File: config.mk
export PLATFORM = asap7
export DESIGN_NAME = memory_unit_flat
export DESIGN_NICKNAME = d
export VERILOG_FILES = /design/src/rtl/memory_unit_if.sv /design/src/rtl/memory_unit.sv /design/src/flat_wrapper.sv
export SDC_FILE = /design/constraint.sdc
export NUM_CORES = 1
export LEC_CHECK = 0
export BUFFER_PORTS_ARGS = -buffer_cell BUFx3_ASAP7_75t_R
export CAP_MARGIN = 20
export CORE_ASPECT_RATIO = 0.6
export CORE_MARGIN = 1
export CORE_UTILIZATION = 25
export CORNER = WC
export CTS_CLUSTER_DIAMETER = 10
export DETAILED_ROUTE_END_ITERATION = 6
export GPL_TIMING_DRIVEN = 0
export PLACE_DENSITY = 0.42
export SYNTH_ARGS = -nofsm -noshare
export SYNTH_HDL_FRONTEND = slang
export SYNTH_SLANG_ARGS = --single-unit
File: constraint.sdc
# times in ps, capacitances in fF
create_clock -name clk -period 350 [get_ports clk]
set_clock_uncertainty 5 [all_clocks]
set_input_delay 35 -clock clk [delete_from_list [all_inputs] [get_ports clk]]
set_output_delay 35 -clock clk [all_outputs]
set_load 5 [all_outputs]
File: src/rtl/memory_unit_if.sv
// Shared-bus and status signals of memory_unit.
// The slave modport is used by memory_unit and the master modport by whatever drives it.
interface memory_unit_if;
    logic [14:0] ctrl;
    logic [7:0]  bus_in;
    logic [7:0]  bus_out;
    logic        bus_oe;
    logic [3:0]  mar_q;
    logic        wr_ack;
    logic [7:0]  wr_count;
    logic        err;

    modport master (
        output ctrl, bus_in,
        input  bus_out, bus_oe, mar_q, wr_ack, wr_count, err
    );

    modport slave (
        input  ctrl, bus_in,
        output bus_out, bus_oe, mar_q, wr_ack, wr_count, err
    );
endinterface

File: src/rtl/memory_unit.sv
// memory_unit: 16x8 RAM behind a MAR/MDR pair that are loaded from the shared bus.
// It also reports write ack/count. Defining MEM_CONFLICT_DET_EN enables the sticky bus-conflict flag.
module memory_unit (
    input  logic          clk,
    input  logic          resetn,
    memory_unit_if.slave  mem
);

    logic [3:0] mar_q, mar_d;
    logic [7:0] mdr_q, mdr_d;
    logic [7:0] ram_q [16];
    logic       wr_ack_q, wr_ack_d;
    logic [7:0] wr_count_q, wr_count_d;
    logic       we;
    logic       oe;

    // Storage only looks at ctrl[11:8]; the other bits feed conflict detection.
    logic unused_ctrl;
    assign unused_ctrl = ^{mem.ctrl[14:12], mem.ctrl[7:0]};

    always_comb begin
        we         = ~mem.ctrl[8];
        mar_d      = mem.ctrl[11] ? mar_q : mem.bus_in[3:0];
        mdr_d      = mem.ctrl[10] ? mdr_q : mem.bus_in;
        wr_ack_d   = we;
        wr_count_d = (we && (wr_count_q != 8'hFF)) ? wr_count_q + 8'd1 : wr_count_q;
    end

    // The write uses the pre-edge MAR/MDR, so a same-edge reload only affects the next access.
    always_ff @(posedge clk) begin
        if (!resetn) begin
            mar_q      <= '0;
            mdr_q      <= '0;
            wr_ack_q   <= 1'b0;
            wr_count_q <= '0;
            for (int unsigned i = 0; i < 16; i++) begin
                ram_q[i] <= '0;
            end
        end else begin
            mar_q      <= mar_d;
            mdr_q      <= mdr_d;
            wr_ack_q   <= wr_ack_d;
            wr_count_q <= wr_count_d;
            if (we) begin
                ram_q[mar_q] <= mdr_q;
            end
        end
    end

    assign oe           = ~mem.ctrl[9];
    assign mem.bus_oe   = oe;
    assign mem.bus_out  = oe ? ram_q[mar_q] : '0;
    assign mem.mar_q    = mar_q;
    assign mem.wr_ack   = wr_ack_q;
    assign mem.wr_count = wr_count_q;

`ifdef MEM_CONFLICT_DET_EN
    logic err_q, err_d;
    logic conflict;

    // Another source is also enabled onto the bus, or a bus load overlaps the read.
    always_comb begin
        conflict = ~mem.ctrl[9] & (mem.ctrl[13] | ~mem.ctrl[6] | mem.ctrl[4] |
                                   mem.ctrl[2] | ~mem.ctrl[11] | ~mem.ctrl[10]);
        err_d    = err_q | conflict;
    end

    always_ff @(posedge clk) begin
        if (!resetn) begin
            err_q <= 1'b0;
        end else begin
            err_q <= err_d;
        end
    end

    assign mem.err = err_q;
`else
    assign mem.err = 1'b0;
`endif

endmodule

File: src/flat_wrapper.sv
// flat-port wrapper written by rule: the top's interface ports become plain ports
module memory_unit_flat 
  (clk, resetn, mem_ctrl, mem_bus_in, mem_bus_out, mem_bus_oe, mem_mar_q, mem_wr_ack, mem_wr_count, mem_err);
  memory_unit_if mem_i ();
  input  logic clk;
  input  logic resetn;
  input wire logic [$bits(mem_i.ctrl)-1:0] mem_ctrl;
  input wire logic [$bits(mem_i.bus_in)-1:0] mem_bus_in;
  output wire logic [$bits(mem_i.bus_out)-1:0] mem_bus_out;
  output wire logic [$bits(mem_i.bus_oe)-1:0] mem_bus_oe;
  output wire logic [$bits(mem_i.mar_q)-1:0] mem_mar_q;
  output wire logic [$bits(mem_i.wr_ack)-1:0] mem_wr_ack;
  output wire logic [$bits(mem_i.wr_count)-1:0] mem_wr_count;
  output wire logic [$bits(mem_i.err)-1:0] mem_err;
  assign mem_i.ctrl = mem_ctrl;
  assign mem_i.bus_in = mem_bus_in;
  assign mem_bus_out = mem_i.bus_out;
  assign mem_bus_oe = mem_i.bus_oe;
  assign mem_mar_q = mem_i.mar_q;
  assign mem_wr_ack = mem_i.wr_ack;
  assign mem_wr_count = mem_i.wr_count;
  assign mem_err = mem_i.err;
  memory_unit u_core (.clk(clk), .resetn(resetn), .mem(mem_i));
endmodule
==> impl_metrics.env, run 1 <==
export IMPL_status="finished, violations left"
export IMPL_violations="setup timing"
export IMPL_rsz0062_at_grt="true"
export IMPL_routabilityCongestion=0.583
export IMPL_grt_overflow_total=0
export IMPL_grt_pass1_wl_um=4430
export IMPL_antenna_cells=0
export IMPL_drc_errors=0
export IMPL_peakVddDrop_v=0.00389
export IMPL_path_max_fanout=7
export IMPL_cap_violations=0
export IMPL_io_pins=48
export IMPL_min_from="mem_ctrl[8]"
export IMPL_grt_max_degree=17
export IMPL_route_detailed_wl_per_inst_um=3.13
export IMPL_synth_fp_nets=795
export IMPL_max_freq_ghz=1.75
export IMPL_clockRootBuffer="BUFx8"
export IMPL_synthCells=770
export IMPL_ys_ff_latch=153
export IMPL_clock_latency_ps=115
export IMPL_synth_most_common_cell="DFFHQNx1"
export IMPL_min_path_cells=5
export IMPL_netlist_area_um2=104
export IMPL_slew_headroom_pct=56.0
export IMPL_via_per_inst=7.94
export IMPL_hold_path_class="in -> reg"
export IMPL_dp_hpwl_um=2250
export IMPL_wirelength_um=3160
export IMPL_io_buffers=33
export IMPL_dpl_instance_area_um2=111
export IMPL_m4RoutedLength_um=211
export IMPL_p_clk_share_pct=48.8
export IMPL_dr_first_iter_drc_count=194
export IMPL_start_util_pct=25.3
export IMPL_synth_area_leaders="DFFHQNx1, OAI21x1, OR3x1"
export IMPL_drv_slew=0
export IMPL_numCtsBuffers=17
export IMPL_yosysSeqAreaShare_pct=43.0
export IMPL_timing_final_hold_violations=0
export IMPL_layout_setup_ws_ps=-220
export IMPL_routed_wl_m3_um=1290
export IMPL_async_reset_ff_share_pct=0
export IMPL_fp_dieH_um=17.8
export IMPL_die_area_um2=503
export IMPL_p_int_uw=841
export IMPL_clk_pin_slew_ps=19
export IMPL_p_leak_uw=1.72
export IMPL_end_kind="output pin"
export IMPL_vias=8013
export IMPL_grt_pass1_vias=6781
export IMPL_power_switching_uw=276
export IMPL_final_cell_area_um2=124
export IMPL_first_pass_iters=4
export IMPL_netlist_area_leader_share_pct=43.0
export IMPL_worst_slew_pin_slew_ps=141
export IMPL_ys_flop_type="DFFHQNx1"
export IMPL_avgSynthCellArea_um2=0.135
export IMPL_required_ps=310
export IMPL_fin_crit_ps=570
export IMPL_yosysTopAreaCell="DFFHQNx1"
export IMPL_crit_type="reg -> out"
export IMPL_track_usage_pct=7.53
export IMPL_cp_start_kind="flip-flop"
export IMPL_area_growth_pct=19.6
export IMPL_numClockSinks=153
export IMPL_nets=876
export IMPL_worstReg2RegStart="u_core.mem.mar_q[1]"
export IMPL_cts_tree="done"
export IMPL_drive_above_1_share_pct=35.6
export IMPL_rrSetupSlack_ps=-4
export IMPL_period_share_pct=163
export IMPL_reg2reg_to="u_core.ram_q[7][3]"
export IMPL_htreeDepth=4
export IMPL_drt_m2_wl_um=1610
export IMPL_ys_warn_count=1
export IMPL_cp_arrival_ps=530
export IMPL_ant_nets=0
export IMPL_synth_distinct_cells=32
export IMPL_setup_viol=23
export IMPL_ctsLongestPathBuffers=2
export IMPL_synth_common_cells="DFFHQNx1, OR3x1, OAI21x1"
export IMPL_power_density_nw_per_um2=9010
export IMPL_rows=58
export IMPL_core_area_um2=411
export IMPL_comb_power_share_pct=13.5
export IMPL_total_power_uw=1120
export IMPL_whs_endpoint="u_core.mem.wr_count[6]"
export IMPL_die_w_um=28.3
export IMPL_seq_power_share_pct=37.8
export IMPL_ff2ff_path_depth=3
export IMPL_switching_share_pct=24.6
## cell usage in the layout (no fill, tap or decap), types with 5 or more instances in the layout
cell type	synthesis	final
DFFHQNx1	153	153
OR3x1	136	134
OAI21x1	130	130
BUFx2	67	82
AO21x1	70	70
AND2x2	81	65
BUFx3	4	38
NAND2x1	28	18
AND2x4	2	18
BUFx16f	0	16
OA211x2	14	14
INVx1	12	12
NAND2x2	1	11
BUFx6f	2	10
AO221x1	10	10
OAI22x1	8	8
AO22x1	8	7
AO222x2	6	6
BUFx4f	2	5
BUFx10	0	5
## metrics by stage
stage	hold slack [ps]	worst slack, ps	utilization [%]	TNS, ps	std cells
floorplan	44.3	-31.5	-	-280	770
global placement	80.1	-115	27.1	-2939	949
detailed placement	81.5	-114	27.1	-3008	949
CTS	3.15	-225	30.1	-1816	1007
global route	10.8	-234	30.2	-2164	1009
finish	8.74	-220	30.2	-1744	1009
## how the worst max path moves through the flow
stage                    from              to  slack [ps]  cells after the start
floorplan           flip-flop  mem_bus_out[3]         -32                      7
global placement    flip-flop  mem_bus_out[5]        -115                      7
detailed placement  flip-flop  mem_bus_out[0]        -114                      8
CTS                 flip-flop  mem_bus_out[0]        -225                      7
global route        flip-flop  mem_bus_out[0]        -234                      8
finish              flip-flop  mem_bus_out[1]        -220                      8
## final cells by class
class | count | area (um2)
buffer | 72 | 6.31
clock buffer | 26 | 7.39
clock inverter | 5 | 0.467
fill | 1838 | 287
inverter | 19 | 1.05
multi-input combinational | 522 | 54.1
sequential | 153 | 44.6
tap | 146 | 4.26
tie | 1 | 0.0437
timing repair buffer | 65 | 5.89
## logic make-up after synthesis
kind of cell	after synthesis	share of synthesized area (%)
compound gates	249	26.9
xor+xnor	2	0.323
flops	153	43.0
buf+inv	94	6.49
other cells	1	0.0421
simple gates	271	23.2
## power groups by stage
stage	Clock (uW)	Sequential [uW]	Combinational [uW]
final	546	422	151
after floorplan	0	434	103
after global routing	565	422	156
after CTS	552	422	149
after global placement	0	435	139
after detailed placement	0	435	138
## layer usage
| metal | part of all wire [%] | track usage [%] |
|---|---|---|
| M7 | 0 | 0 |
| M6 | 0 | 0 |
| M5 | 1.6 | 1.50 |
| M4 | 6.7 | 2.07 |
| M3 | 41 | 12.0 |
| M2 | 51 | 21.7 |
## worst max-delay path: stages, from the launching register on
cell and delay [ps]:
DFFHQNx1 93, BUFx6f 48, BUFx6f 32, AND2x2 29, AO21x1 35, AO22x2 41
AO221x1 59, OAI22x1 30, BUFx3 45
## sequential cells by signal (all words and copies together), names as in the netlist, named ones only
| name | flops |
|---|---|
| u_core.mem.wr_ack | 1 |
| u_core.ram_q | 128 |
| u_core.mdr_q | 8 |
| u_core.mem.mar_q | 4 |
| u_core.mem.wr_count | 8 |
## repair_timing
action,CTS,global route
setup endpoints to repair,142,129
gates cloned,1,0
setup buffers,16,2
pin swaps,10,63
resized for setup,56,11
hold endpoints to repair,22,0
hold buffers,13,0
Power figures use the tool's default switching activity.
==> run 2, diff against run 1 <==
Settings changed: BUFFER_PORTS_ARGS -buffer_cell BUFx3_ASAP7_75t_R to -buffer_cell BUFx2_ASAP7_75t_R, CORE_MARGIN 1 to 2.
==> run 2 against run 1 <==
The flow still finishes with violations (setup timing). Combinational power about the same. Power decreased by 0.82%. Sequential power about the same. Critical path depth decreased by 1. Die area increased by 19%. Hold slack improved by 5.9 ps. First-iteration DRC count decreased by 13%. Maximum frequency decreased by 0.67%. Critical path type unchanged.
==> impl_metrics.env, run 2 (synthesis results as in run 1) <==
export IMPL_cp_arrival_ps=534
export IMPL_die_w_um=30.3
export IMPL_route_detailed_wl_per_inst_um=3.17
export IMPL_cts_tree="done"
export IMPL_hold_path_class="in -> reg"
export IMPL_post_place_ws_ps=-123
export IMPL_required_ps=310
export IMPL_dpl_cell_count=946
export IMPL_layout_setup_ws_ps=-224
export IMPL_rsz0062_at_grt="true"
export IMPL_violations="setup timing"
export IMPL_drive_above_1_share_pct=36.7
export IMPL_grt_pass1_vias=6651
export IMPL_routabilityCongestion=0.576
export IMPL_clk_pin_slew_ps=20
export IMPL_worst_slew_pin_slew_ps=144
export IMPL_setup_viol=49
export IMPL_dp_hpwl_um=2300
export IMPL_grt_max_degree=17
export IMPL_final_common_cell="DFFHQNx1"
export IMPL_numCtsBuffers=17
export IMPL_fin_crit_ps=574
export IMPL_grt_overflow_total=0
export IMPL_cp_start_kind="flip-flop"
export IMPL_status="finished, violations left"
export IMPL_clock_latency_ps=115
export IMPL_nets=885
export IMPL_area_growth_pct=19.9
export IMPL_dr_first_iter_drc_count=168
export IMPL_io_pins=48
export IMPL_timing_final_hold_violations=0
export IMPL_rrSetupSlack_ps=-5
export IMPL_antenna_cells=0
export IMPL_end_kind="output pin"
export IMPL_max_freq_ghz=1.74
export IMPL_path_max_fanout=10
export IMPL_regMostFlops="u_core.ram_q"
export IMPL_wirelength_um=3210
export IMPL_io_buffers=33
export IMPL_p_leak_uw=1.72
export IMPL_ctsLongestPathBuffers=2
export IMPL_ant_nets=0
export IMPL_rows=57
export IMPL_fin_hold_ws_ps=14.7
export IMPL_clockRootBuffer="BUFx8"
export IMPL_via_per_inst=7.73
export IMPL_vias=7841
export IMPL_core_area_um2=404
export IMPL_fp_dieH_um=19.8
export IMPL_fillCellCount=1837
export IMPL_first_pass_iters=4
export IMPL_grt_pass1_wl_um=4470
export IMPL_track_usage_pct=6.31
export IMPL_htreeDepth=4
export IMPL_numClockSinks=153
export IMPL_cap_violations=0
export IMPL_slew_headroom_pct=55.1
export IMPL_final_instance_count_excl_fill=1015
export IMPL_peakVddDrop_v=0.00359
export IMPL_start_util_pct=25.7
export IMPL_drc_errors=0
export IMPL_die_area_um2=599
export IMPL_largest_reg_flops=128
export IMPL_drv_slew=0
export IMPL_power_density_nw_per_um2=8920
export IMPL_period_share_pct=164
export IMPL_final_cell_mix="DFFHQNx1, OR3x1, OAI21x1"
export IMPL_crit_type="reg -> out"
-- run 2: changes by cell type in the layout (fill, tap and decap cells not counted), sizes merged --
cell	before	now
BUF	163	171
INV	24	25
-- run 2: cell type report --
class | instances | area [um2] | area share [%]
buffer | 70 | 6.11 | 4.91
sequential | 153 | 44.6 | 35.9
clock inverter | 6 | 0.539 | 0.434
timing repair buffer | 76 | 6.56 | 5.27
tie | 1 | 0.0437 | 0.0351
inverter | 19 | 1.04 | 0.832
multi-input combinational | 522 | 54.3 | 43.6
clock buffer | 25 | 7.10 | 5.71
tap | 143 | 4.17 | 3.35
-- run 2: what timing repair did --
item / CTS / global route
endpoints found under the setup margin: 144 / 128
gates resized for setup: 66 / 19
pin swaps: 38 / 43
hold buffers: 12 / 0
cloned: 1 / 0
hold endpoints to repair: 21 / 0
setup buffers: 21 / 9
-- run 2: critical path: stages, from the launching register on --
cell      delay, ps
DFFHQNx1         95
BUFx6f           47
BUFx3            50
AND2x2           40
AO21x1           43
AO221x1          61
OAI22x1          33
BUFx3            45
-- run 2: routing by layer --
| metal | track usage (%) | wire [um] |
|---|---|---|
| M3 | 10.4 | 1290 |
| M6 | 0 | 0 |
| M2 | 17.7 | 1680 |
| M7 | 0 | 0 |
| M4 | 1.53 | 161 |
| M5 | 1.26 | 78 |
-- run 2: power breakdown --
| part | internal [uW] | total, uW | switching (uW) |
|---|---|---|---|
| Combinational | 65.3 | 153 | 86.5 |
| Clock | 346 | 535 | 189 |
| Sequential | 418 | 422 | 3.79 |
-- run 2: per-stage QoR --
step | setup TNS (ps) | utilization (%) | total power, uW | instance area, um2
after global routing | -2287 | 30.8 | 1130 | 124
final | -1854 | 30.8 | 1110 | 124
after detailed placement | -2790 | 27.5 | 571 | 111
after floorplan | -280 | - | 537 | 104
after global placement | -2829 | 27.5 | 572 | 111
after CTS | -1895 | 30.4 | 1110 | 123
-- run 2: path summary, 6_finish.rpt --
| kind | from | endpoint | cells past startpoint |
|---|---|---|---|
| worst max-delay path | flip-flop | mem_bus_out[3] | 7 |
| worst min-delay path | mem_ctrl[8] | u_core.mem.wr_count[6] | 5 |
| worst max register to register | u_core.mem.mar_q[0] | u_core.ram_q[2][1] | 6 |
| worst min register to register | u_core.mem.wr_count[7] | u_core.mem.wr_count[7] | 1 |
==> run 3, diff against run 2 <==
Settings changed: REMOVE_ABC_BUFFERS set to 1.
==> run 3 against run 2 <==
Final cell count is 1.4% lower. Non-clock buffer count decreased by 17. Via count down 1.1%. Register-to-register slack worse by 6 ps. Global-route usage down 0.29 points. Flip-flop and latch count unchanged. Worst setup slack lost 25 ps. Largest power group unchanged. Clock-buffer cell count up 1. The flow still finishes with violations (setup timing). Sequential power rose by 2%. Wire length shrank 4.3%. Clock power rose by 0.7%. First-iteration DRC count down 24%.
==> impl_metrics.env, run 3 (synthesis results as in run 1) <==
export IMPL_crit_type="reg -> out"
export IMPL_drv_slew=0
export IMPL_core_area_um2=404
export IMPL_regMostFlops="u_core.ram_q"
export IMPL_dpl_instance_area_um2=108
export IMPL_io_buffers=35
export IMPL_rsz0062_at_grt="true"
export IMPL_vias=7758
export IMPL_setup_viol=27
export IMPL_antenna_cells=0
export IMPL_grt_overflow_total=0
export IMPL_clockRootBuffer="BUFx8"
export IMPL_end_kind="output pin"
export IMPL_die_area_um2=599
export IMPL_final_cell_area_um2=126
export IMPL_final_common_cell="DFFHQNx1"
export IMPL_hold_path_class="in -> reg"
export IMPL_grt_max_degree=65
export IMPL_die_w_um=30.3
export IMPL_clk_pin_slew_ps=20
export IMPL_cp_arrival_ps=559
export IMPL_cap_violations=0
export IMPL_largest_reg_flops=128
export IMPL_post_place_ws_ps=-284
export IMPL_drc_errors=0
export IMPL_slew_headroom_pct=39.2
export IMPL_final_cell_mix="DFFHQNx1, OR3x1, OAI21x1"
export IMPL_layout_setup_ws_ps=-249
export IMPL_htreeDepth=4
export IMPL_via_per_inst=7.75
export IMPL_drive_above_1_share_pct=37.1
export IMPL_ctsLongestPathBuffers=2
export IMPL_path_max_fanout=7
export IMPL_max_freq_ghz=1.67
export IMPL_routabilityCongestion=0.539
export IMPL_grt_pass1_wl_um=4310
export IMPL_fillCellCount=1824
export IMPL_io_pins=48
export IMPL_p_leak_uw=1.78
export IMPL_grt_pass1_vias=6542
export IMPL_numClockSinks=153
export IMPL_ant_nets=0
export IMPL_peakVddDrop_v=0.00388
export IMPL_area_growth_pct=21.7
export IMPL_route_detailed_wl_per_inst_um=3.07
export IMPL_fin_util_pct=31.3
export IMPL_power_density_nw_per_um2=8860
export IMPL_nets=870
export IMPL_fin_crit_ps=599
export IMPL_start_util_pct=25.7
export IMPL_clock_latency_ps=117
export IMPL_wirelength_um=3080
export IMPL_numCtsBuffers=17
export IMPL_status="finished, violations left"
export IMPL_worst_slew_pin_slew_ps=195
export IMPL_timing_final_hold_violations=0
export IMPL_period_share_pct=171
export IMPL_total_power_uw=1120
export IMPL_cp_start_kind="flip-flop"
export IMPL_track_usage_pct=6.02
export IMPL_cts_tree="done"
export IMPL_violations="setup timing"
export IMPL_required_ps=310
export IMPL_fp_dieH_um=19.8
export IMPL_rows=57
export IMPL_dr_first_iter_drc_count=127
export IMPL_first_pass_iters=4
export IMPL_dp_hpwl_um=1980
## run 3: cell count changes in the layout (fill, tap and decap cells not counted), sizes merged
cell / previous run / this run
CKINVDC: 0 / 1
BUF: 171 / 155
INV: 25 / 26
## run 3: critical path: stages (launching register included)
cell and delay, ps:
DFFHQNx3 126, BUFx12f 43, BUFx12f 28, AND2x4 28, AO21x1 42, AO22x2 46
AO221x1 56, OAI22x1 27, BUFx3 43
## run 3: through the flow
stage / TNS (ps) / instances / hold WS [ps]
floorplan: -8604 / 695 / 32.9
global placement: -43003 / 873 / 79.9
detailed placement: -12933 / 886 / 79.2
CTS: -2537 / 976 / 3.13
global route: -2561 / 1001 / 4.83
finish: -2103 / 1001 / 4.76
## run 3: worst paths after layout
check | from | slack (ps) | end | cells after the start
worst min-delay path | mem_ctrl[10] | 5 | u_core.mdr_q[4] | 2
worst min register to register | u_core.mem.wr_count[7] | 79 | u_core.mem.wr_count[7] | 1
worst max-delay path | flip-flop | -249 | mem_bus_out[1] | 8
worst max register to register | u_core.mem.mar_q[3] | -11 | u_core.ram_q[7][2] | 5
## run 3: power breakdown
group | switching [uW] | internal, uW | leakage (uW)
logic | 78.8 | 70.0 | 1.22
clock network | 186 | 352 | 0.165
registers | 10.4 | 419 | 0.398
total | 276 | 841 | 1.78
## run 3: cell type report
class | count | area [um2] | share of cell area (%)
inverters | 19 | 1.55 | 1.22
tie cells | 1 | 0.0437 | 0.0346
clock buffers | 26 | 7.26 | 5.75
repair inverters | 2 | 0.204 | 0.162
well taps | 143 | 4.17 | 3.30
multi-input cells | 522 | 54.1 | 42.8
repair buffers | 129 | 13.7 | 10.8
flip-flops and latches | 153 | 44.8 | 35.5
clock inverters | 6 | 0.510 | 0.404
## run 3: what timing repair did
| action | 4_1_cts | 5_1_grt |
|---|---|---|
| hold endpoints to repair | 23 | 0 |
| endpoints found under the setup margin | 146 | 138 |
| gates resized for setup | 79 | 9 |
| gates cloned | 4 | 1 |
| pin swaps | 77 | 34 |
| setup buffers | 34 | 24 |
| hold buffers | 20 | 0 |
## run 3: metal layers
| layer | up-vias | wire [um] | share of wire [%] | global-route usage (%) |
|---|---|---|---|---|
| M7 | - | 0 | 0 | 0 |
| M6 | 0 | 0 | 0 | 0 |
| M5 | 0 | 89 | 2.9 | 1.59 |
| M4 | 58 | 225 | 7.3 | 1.72 |
| M3 | 425 | 1230 | 40 | 9.64 |
| M2 | 4422 | 1530 | 50 | 16.6 |
| M1 | 2853 | - | - | - |
